===== config.mk =====
export PLATFORM = ihp-sg13g2
export DESIGN_NAME = tick_period_meter
export DESIGN_NICKNAME = d
export VERILOG_FILES = /design/src/rtl/tick_period_meter.sv
export SDC_FILE = /design/constraint.sdc
export NUM_CORES = 1
export LEC_CHECK = 0
export ABC_AREA = 0
export BUFFER_PORTS_ARGS = -buffer_cell sg13g2_buf_2
export CORE_AREA = 25 25 151 154
export CTS_CLUSTER_SIZE = 7
export DETAILED_ROUTE_END_ITERATION = 7
export DIE_AREA = 0 0 176 179
export PLACE_DENSITY_LB_ADDON = 0.2
export SYNTH_ARGS = -nofsm -noshare
export SYNTH_HDL_FRONTEND = slang
export SYNTH_SLANG_ARGS = --single-unit

===== constraint.sdc =====
create_clock -name clk -period 3.2 [get_ports clk]
set_input_delay 0.8 -clock clk [delete_from_list [all_inputs] [get_ports clk]]
set_output_delay 0.8 -clock clk [all_outputs]
set_load 0.01 [all_outputs]

===== src/rtl/tick_period_meter.sv =====
// Tick period meter: measures clk cycles between tick rises,
// tracks lock against an expected period and flags missing ticks.
module tick_period_meter #(
  parameter int CNT_WIDTH      = 31,
  parameter int EXPECTED       = 315000,
  parameter int TOLERANCE      = 16,
  parameter int LOCK_COUNT     = 4,
  parameter int TIMEOUT_CYCLES = 630000
) (
  input  logic                 clk,
  input  logic                 reset,
  input  logic                 tick_in,
  output logic [CNT_WIDTH-1:0] period_out,
  output logic                 period_valid,
  output logic                 in_tol,
  output logic                 locked,
  output logic                 timeout
);

  localparam int MW = $clog2(LOCK_COUNT + 1);

  localparam logic [CNT_WIDTH-1:0] EXP_C = CNT_WIDTH'(EXPECTED);
  localparam logic [CNT_WIDTH-1:0] TOL_C = CNT_WIDTH'(TOLERANCE);
  localparam logic [CNT_WIDTH-1:0] TMO_C = CNT_WIDTH'(TIMEOUT_CYCLES);
  localparam logic [MW-1:0]        LCK_C = MW'(LOCK_COUNT);

  typedef enum logic [1:0] {
    IDLE    = 2'd0,
    MEASURE = 2'd1,
    TIMEOUT = 2'd2
  } state_t;

  state_t               state;
  logic [CNT_WIDTH-1:0] cnt;
  logic [MW-1:0]        match_cnt;
  logic                 tick_q;

  logic                 rise;
  logic [CNT_WIDTH-1:0] cnt_inc;
  logic [CNT_WIDTH-1:0] diff;
  logic                 tol_ok;
  logic [MW-1:0]        match_nxt;

  // Rise detect and candidate measurement for the current cycle
  always_comb begin
    rise    = tick_in & ~tick_q;
    cnt_inc = cnt + 1'b1;
    if (cnt_inc >= EXP_C) begin
      diff = cnt_inc - EXP_C;
    end else begin
      diff = EXP_C - cnt_inc;
    end
    tol_ok = (diff <= TOL_C);
    if (!tol_ok) begin
      match_nxt = '0;
    end else if (match_cnt >= LCK_C) begin
      match_nxt = LCK_C;
    end else begin
      match_nxt = match_cnt + 1'b1;
    end
  end

  // Edge register, measurement FSM and registered outputs
  always_ff @(posedge clk) begin
    if (reset) begin
      state        <= IDLE;
      cnt          <= '0;
      match_cnt    <= '0;
      tick_q       <= 1'b0;
      period_out   <= '0;
      period_valid <= 1'b0;
      in_tol       <= 1'b0;
      locked       <= 1'b0;
      timeout      <= 1'b0;
    end else begin
      tick_q       <= tick_in;
      period_valid <= 1'b0;
      unique case (state)
        IDLE: begin
          cnt <= '0;
          if (rise) begin
            state <= MEASURE;
          end
        end
        MEASURE: begin
          if (rise) begin
            period_out   <= cnt_inc;
            period_valid <= 1'b1;
            in_tol       <= tol_ok;
            match_cnt    <= match_nxt;
            locked       <= (match_nxt == LCK_C);
            cnt          <= '0;
          end else if (cnt_inc == TMO_C) begin
            state     <= TIMEOUT;
            timeout   <= 1'b1;
            locked    <= 1'b0;
            in_tol    <= 1'b0;
            match_cnt <= '0;
          end else begin
            cnt <= cnt_inc;
          end
        end
        TIMEOUT: begin
          if (rise) begin
            timeout <= 1'b0;
            cnt     <= '0;
            state   <= MEASURE;
          end
        end
        default: begin
          state <= IDLE;
          cnt   <= '0;
        end
      endcase
    end
  end

endmodule


==> reports/results.ini, run 1 <==
[synth]
ys_ff_latch=71
ys_seq_area_frac=0.406
synth-simple-area-share=0.283
synth_flop_cell=dfrbpq_1
synthMuxAreaShare=0.00423
yosys_warnings=1
netlist.top_cell.by_area=dfrbpq_1
synth.distinct_cells=35
yosys.area_share.xor_xnor=0.0559
synth_area_leaders=dfrbpq_1, o21ai_1, nand2_1
synth-compound-area-share=0.165
syn_area_per_cell_um2=14.2
syn-cell-area_mm2=0.00857
synthTopCellsByCount=o21ai_1, dfrbpq_1, nand2_1
synth_comb_area_leader=simple AND/OR/NAND/NOR gates
synth_most_common_cell=o21ai_1
synth_cells=604
synth_top_area_share=0.406

[final_layout]
final_layout_size_suffix_gt1_frac=0.0836
finish.utilization=0.612
area_delta_synth_final_pct=11.4
antenna-diode-count=0
nFillCells=867
fin_nets=714

[setup_path]
cp_max_fo=7
r2r_cells=12
end_kind=flop
r2r_end=locked$_SDFFE_PP0P_
critPathKind=reg2reg
required_ns=3.40
startpoint_type=flop
r2r-start=cnt[8]$_SDFFE_PP0P_
r2r_setup_slack_ns=0.39
cp.arrival_ns=3.02

[floorplan]
core_area_mm2=0.0156
boundaryPins=38
chipHeight_um=179
die_area_mm2=0.0315
dieWidth_um=176
tap_cells=0
start_util=0.549
rows=33

[timing]
timing.final.max_slew_violations=0
finalSetupTns_ns=0
drv_fanout=1
relSlewSlack=0.826
skew_ns=0.00691
worst_slew_pin_slew_ns=0.436
setup_violations=0
rsz0062_at_grt=no
min_period_ns=2.81
max_freq_mhz=356
period_share=0.879
hold_violations=0

[global_routing]
grt-ovfl-total=0
grt_pass1_wl_um=27900
antenna_found_initial=0
grt_pass1_vias=4390
grtUsageTotal=0.0769
grt_max_degree=17

[route]
via_per_inst=6.33
num_vias=4543
wl_um=17700
routedWlPerCell_um=24.7
first_iter_violations=312
antenna_left=0
drt-pass1-iter-count=4
drcViolationCount=0

[run_status]
violations=max-fanout violations
status=complete, but fails checks

[clock_tree]
clk_path_buf_depth=2
cts_resized=0
cts_sinks=71
ctsHoldBuffers=0
clk_pin_slew_ns=0.03
cts_root_buf=buf_4
cts_setup_buffers=0
htree_levels=4
cts_buffers=17
cts_tree=built
clock_latency_ns=0.34

[place]
place_congestion=0.524
dp.final_hpwl_um=14100
portBuffers=37

[run]
maxCapViolations=0

[hold_path]
hp-class=reg2reg
min_path_cells=2
hold_start=period_out[25]$_SDFFE_PP0P_
holdPathEnd=period_out[25]$_SDFFE_PP0P_

[pwr]
leakage_nw=415
ir_drop_mv=3.63
power.density_mw_per_mm2=205

stage by stage:
stage | setup WS [ns] | cell area [um2] | std cells | total power, mW | hold slack [ns]
2_1_floorplan | 1.15 | 9080 | 674 | 1.30 | 0.292
3_3_place_gp | 0.485 | 9120 | 692 | 1.32 | 0.278
3_5_place_dp | 0.447 | 9120 | 692 | 1.32 | 0.283
4_1_cts | 0.423 | 9560 | 718 | 1.97 | 0.292
5_1_grt | 0.117 | 9560 | 718 | 2.02 | 0.316
6_report | 0.388 | 9560 | 718 | 1.95 | 0.287
cell usage in the layout, fill, tap and decap left out:
cell      count
buf_1        47
a22oi_1      20
nand3_1      31
o21ai_1      74
nor2b_1       3
a221oi_1      8
nand2b_1      6
buf_8        16
nand2_1      70
mux2_1        2
a21oi_1      25
nand4_1      18
or3_1         1
nor3_1       24
nor2_1       61
or2_1         9
nand3b_1      3
xnor2_1      22
nor3_2        2
tiehi        71
a21oi_2       1
buf_4         1
buf_2        38
inv_1        25
nor4_2        1
nor4_1        7
dfrbpq_1     71
nor2_2        1
and2_1       16
xor2_1       11
and3_1        8
or4_1         6
and4_1        6
a21o_1       13
cells by family after synthesis:
family,count (synthesis)
muxes,2
AOI/OAI and AO/OA,141
other,1
DFF,71
buffers and inverters,83
and+or+nand+nor,273
xor gates and xnor gates,33
layout make-up:
cell class | count | area, um2 | area share
repair buffers | 85 | 686 | 0.0718
flip-flops and latches | 71 | 3480 | 0.364
inverters | 16 | 87.1 | 0.00911
tie cells | 71 | 515 | 0.0539
clock inverters | 9 | 49.0 | 0.00513
clock buffers | 17 | 392 | 0.0410
multi-input cells | 449 | 4350 | 0.455
layer usage:
layer	global-route usage	wire length, um	vias up
Metal5	0	4	-
Metal4	0	904	2
Metal3	0.113	7370	167
Metal2	0.207	9450	2081
Metal1	-	-	2293
sequential cells by signal, summed over array words and instances, names as in the netlist:
name          cells
cnt              31
period_out       31
match_cnt         2
state             2
in_tol            1
locked            1
period_valid      1
tick_q            1
timeout           1
worst max path at each step:
stage                         start              endpoint  cells past startpoint  slack, ns
6_report        cnt[8]$_SDFFE_PP0P_   locked$_SDFFE_PP0P_                     12       0.39
5_1_grt         cnt[8]$_SDFFE_PP0P_  cnt[30]$_SDFFE_PP0P_                     14       0.12
4_1_cts         cnt[8]$_SDFFE_PP0P_  cnt[30]$_SDFFE_PP0P_                     14       0.42
3_5_place_dp    cnt[8]$_SDFFE_PP0P_  cnt[30]$_SDFFE_PP0P_                     14       0.45
3_3_place_gp    cnt[1]$_SDFFE_PP0P_   locked$_SDFFE_PP0P_                     11       0.48
2_1_floorplan  cnt[11]$_SDFFE_PP0P_   locked$_SDFFE_PP0P_                     12       1.15
report_power, final:
| group | internal [mW] | switching, mW | total, mW |
|---|---|---|---|
| clock network | 0.385 | 0.259 | 0.644 |
| registers | 1.23 | 0.00752 | 1.23 |
| logic | 0.0257 | 0.0503 | 0.0761 |
critical path, stage by stage, from the launching register on:
cell and delay (ns):
dfrbpq_1 0.24, nand4_1 0.14, nor4_2 0.10, buf_1 0.11, buf_1 0.14, and3_1 0.18
o21ai_1 0.31, nand3_1 0.47, a21oi_1 0.15, nand4_1 0.19, a221oi_1 0.39, a21oi_1 0.15
o21ai_1 0.11
(Power assumes the default switching activity.)
==> run 2: changes to the inputs <==
- CORE_AREA: 25 25 151 154 -> 25 25 146 149
- DIE_AREA: 0 0 176 179 -> 0 0 171 174
- GPL_TIMING_DRIVEN: default -> 0
==> reports/results.ini, run 2 (synthesis results as in run 1) <==
[run_status]
status=complete, but fails checks
violations=max-fanout violations

[floorplan]
core_area_mm2=0.0146
tap_cells=0
boundaryPins=38
chipHeight_um=174
start_util=0.588
dieWidth_um=171
die_area_mm2=0.0298
rows=32

[clock_tree]
cts_sinks=71
htree_levels=4
clk_path_buf_depth=2
clk_pin_slew_ns=0.03
cts_buffers=17
cts_tree=built
clock_latency_ns=0.33
cts_root_buf=buf_4

[pwr]
pwr-share-clk=0.328
seqPwrFrac=0.627
p_comb_frac=0.046
ir_drop_mv=6.95
leakage_nw=323
p_sw_frac=0.166
finalPower_mw=1.97
p_int_mw=1.64
p_sw_mw=0.326
power.density_mw_per_mm2=194

[final_layout]
layout_commonest_cell=buf_1
regArea_mm2=0.00348
area_delta_synth_final_pct=18.4
final_cell_mix=buf_1, o21ai_1, dfrbpq_1, tiehi, nand2_1
final_area_mm2=0.0102
reg.largest.list=cnt: 31 flops, period_out: 31 flops
multiInputGateArea_mm2=0.00435
nFillCells=733
antenna-diode-count=0
final_layout_size_suffix_gt1_frac=0.109
fin_nets=773

[global_routing]
grt_pass1_wl_um=32500
grt_pass1_vias=4795
grtUsagemetal3=0.143
antenna_found_initial=0
grtUsageTotal=0.0953
metal2_usage=0.245
grt_max_degree=17
grt_util_metal4=0.00430
top_usage_layer=Metal2
grt-ovfl-total=0

[timing]
worst_slew_pin_slew_ns=0.386
worst_slack_ns=0.246
skew_ns=0.00435
relSlewSlack=0.846
max_freq_mhz=339
hold_violations=0
period_share=0.923
setup_violations=0
timing.final.max_slew_violations=0
rsz0062_at_grt=no
min_period_ns=2.95
whs_ns=0.293
drv_fanout=1

[route]
num_vias=5041
routedWlPerCell_um=26.3
wl_um=20400
drt-pass1-iter-count=4
via_per_inst=6.49
antenna_left=0
drcViolationCount=0
first_iter_violations=546

[place]
place_congestion=0.525
placed_area_mm2=0.00967
portBuffers=36
dp.final_hpwl_um=16200
place_ws_ns=-0.472

[setup_path]
cpMostUsedCell=buf_2
worst_path_max_delay_cell=nand4_1
startpoint_type=flop
crit_path_cell_trace=buf_16, buf_1, nand4_1, buf_1, or4_1, buf_2, xnor2_1, nor3_1, and3_1, nand4_1, nand2_1, buf_4, buf_2, buf_8, buf_2, buf_8, buf_2, o21ai_1
cp.arrival_ns=3.16
critical_path.max_stage_delay_ns=0.22
cp_max_fo=8
critPathKind=reg2reg
required_ns=3.40
end_kind=flop

[run]
maxCapViolations=0

[hold_path]
hp-class=reg2reg

-- run 2: changes by cell type in the layout (fill, tap and decap cells not counted), sizes merged --
cell and delta:
buf +59
-- run 2: critical path, delay by kind of cell (launching register included) --
family	cells	cell delay (ns)
buf+inv	10	1.35
simple gates	6	1.05
flops	1	0.21
xor+xnor	1	0.11
compound gates	1	0.11
-- run 2: layer usage --
layer	wire [um]	vias to the layer above
Metal1	-	2410
Metal3	8600	327
Metal2	9890	2293
Metal4	1850	11
Metal5	83	-
-- run 2: repair_timing --
action                     in CTS  in global routing
setup buffers                   3                  2
setup endpoints to repair      17                 10
gates resized for setup         1                  3
hold buffers                    0                  0
pin swaps                       3                  1
-- run 2: path summary, 6_finish.rpt --
check	cells after the start	slack (ns)	from	endpoint
worst max-delay path	18	0.25	cnt[11]$_SDFFE_PP0P_	cnt[5]$_SDFFE_PP0P_
worst min-delay path	2	0.29	period_out[22]$_SDFFE_PP0P_	period_out[22]$_SDFFE_PP0P_
worst min register to register	2	0.29	period_out[22]$_SDFFE_PP0P_	period_out[22]$_SDFFE_PP0P_
worst max register to register	18	0.25	cnt[11]$_SDFFE_PP0P_	cnt[5]$_SDFFE_PP0P_
-- run 2: final cells by class --
type / instances / area share
Clock inverter: 9 / 0.00482
Multi-Input combinational cell: 449 / 0.428
Tie cell: 71 / 0.0507
Buffer: 67 / 0.0643
Timing Repair Buffer: 77 / 0.0622
Sequential cell: 71 / 0.343
Clock buffer: 17 / 0.0386
Inverter: 16 / 0.00858
-- run 2: stage by stage --
stage,util,std cells,TNS (ns)
after CTS,0.695,775,0
after global placement,0.646,710,0
after detailed placement,0.664,746,-5.00
final,0.697,777,0
after floorplan,-,674,0
after global routing,0.697,777,0
-- run 2: power groups by stage --
stage               clock (mW)  sequential [mW]  combinational, mW
global route             0.698             1.23              0.101
CTS                      0.655             1.23             0.0884
global placement             0             1.25             0.0797
finish                   0.645             1.23             0.0900
floorplan                    0             1.25             0.0473
detailed placement           0             1.25             0.0882
==> run 3: changes to the inputs <==
- CORE_AREA: 25 25 146 149 -> 25 25 151 154
- DIE_AREA: 0 0 171 174 -> 0 0 176 179
- PLACE_DENSITY: default -> 0.78
- PLACE_DENSITY_LB_ADDON: 0.2 -> default
- RECOVER_POWER: default -> 100
- clock period: 3.2 -> 2.4 ns (I/O delays scaled with it)
==> reports/results.ini, run 3 (synthesis results as in run 1) <==
[run_status]
status=complete, but fails checks
violations=max-fanout violations, negative setup slack

[route]
antenna_left=0
routedWlPerCell_um=27.2
drt-pass1-iter-count=4
via_per_inst=6.40
drcViolationCount=0
wl_um=22800
num_vias=5364
first_iter_violations=430

[timing]
worst_slew_pin_slew_ns=0.370
worst_slack_ns=-0.0712
setup_violations=17
skew_ns=0.00561
drv_fanout=1
timing.final.max_slew_violations=0
max_freq_mhz=405
period_share=1.03
finalSetupTns_ns=-0.429
rsz0062_at_grt=yes
whs_ns=0.287
hold_violations=0
relSlewSlack=0.852
min_period_ns=2.47

[clock_tree]
cts_sinks=71
cts_buffers=17
cts_root_buf=buf_4
clk_pin_slew_ns=0.03
htree_levels=4
cts_tree=built
clk_path_buf_depth=2
clock_latency_ns=0.34

[setup_path]
critical_path.max_stage_delay_ns=0.21
required_ns=2.62
cp_max_fo=8
end_kind=flop
cp.arrival_ns=2.69
cpMostUsedCell=buf_8
worst_path_max_delay_cell=or4_1
startpoint_type=flop
crit_path_cell_trace=buf_8, nand4_1, buf_2, buf_4, or4_1, buf_8, xnor2_1, nor3_2, buf_1, nand4_1, nor4_2, o21ai_1, nor2_2, buf_8, buf_1, a21o_1, a21o_1
critPathKind=reg2reg

[final_layout]
final_layout_size_suffix_gt1_frac=0.121
multiInputGateArea_mm2=0.00444
layout_commonest_cell=buf_1
fin_nets=834
nFillCells=766
antenna-diode-count=0
regArea_mm2=0.00349
area_delta_synth_final_pct=30.0
finish.utilization=0.714
final_cell_mix=buf_1, o21ai_1, tiehi
reg.largest.list=cnt: 31 flops, period_out: 31 flops

[pwr]
power.density_mw_per_mm2=238
leakage_nw=350
ir_drop_mv=3.94

[global_routing]
antenna_found_initial=0
grtUsageTotal=0.0911
grt-ovfl-total=0
grt_pass1_wl_um=32600
grt_pass1_vias=4825
grt_max_degree=17

[floorplan]
tap_cells=0
chipHeight_um=179
core_area_mm2=0.0156
die_area_mm2=0.0315
rows=33
dieWidth_um=176
boundaryPins=38
start_util=0.549

[run]
maxCapViolations=0

[place]
dp.final_hpwl_um=16200
place_congestion=0.507
portBuffers=36

[hold_path]
hp-class=reg2reg

## run 3: cell type report
class                   count  area share
plain buffers              58      0.0607
repair buffers            147       0.135
flip-flops and latches     71       0.313
clock buffers              17      0.0351
clock inverters             9     0.00439
tie cells                  71      0.0462
multi-input cells         449       0.398
inverters                  16     0.00781
## run 3: repair_timing
action,CTS,global route
pin swaps,19,52
hold buffers,0,0
gates resized for setup,43,64
setup buffers,27,53
endpoints found under the setup margin,38,37
## run 3: layer usage
metal   up-vias  wire (um)  track usage
Metal4        7       2810      0.00996
Metal5        -         32            0
Metal2     2416      11000        0.236
Metal1     2533          -            -
Metal3      408       9000        0.133
## run 3: worst max-delay path, delay by kind of cell (launching register included)
family,cells,cell delay [ns]
AOI/OAI and AO/OA,3,0.32
buffers and inverters,7,0.71
xor gates and xnor gates,1,0.11
and+or+nand+nor,6,1.02
DFF,1,0.19
## run 3: stage by stage
step	instances	total power, mW	setup slack [ns]	instance area [um2]
floorplan	674	1.73	0.354	9080
global placement	710	1.77	-0.129	9410
detailed placement	746	1.78	-1.26	9670
CTS	795	2.65	-0.0224	10500
global route	838	2.72	-0.196	11200
finish	838	2.65	-0.0712	11200
## run 3: where the power goes
group | switching [mW] | internal (mW)
registers | 0.00915 | 1.64
logic | 0.0824 | 0.0505
clock network | 0.357 | 0.514
## run 3: final timing paths
check	to	from	slack (ns)	depth (start not counted)
hold / removal	period_out[25]$_SDFFE_PP0P_	period_out[25]$_SDFFE_PP0P_	0.29	2
setup / recovery	cnt[26]$_SDFFE_PP0P_	cnt[1]$_SDFFE_PP0P_	-0.07	17
setup reg to reg	cnt[26]$_SDFFE_PP0P_	cnt[1]$_SDFFE_PP0P_	-0.07	17
hold reg to reg	period_out[25]$_SDFFE_PP0P_	period_out[25]$_SDFFE_PP0P_	0.29	2
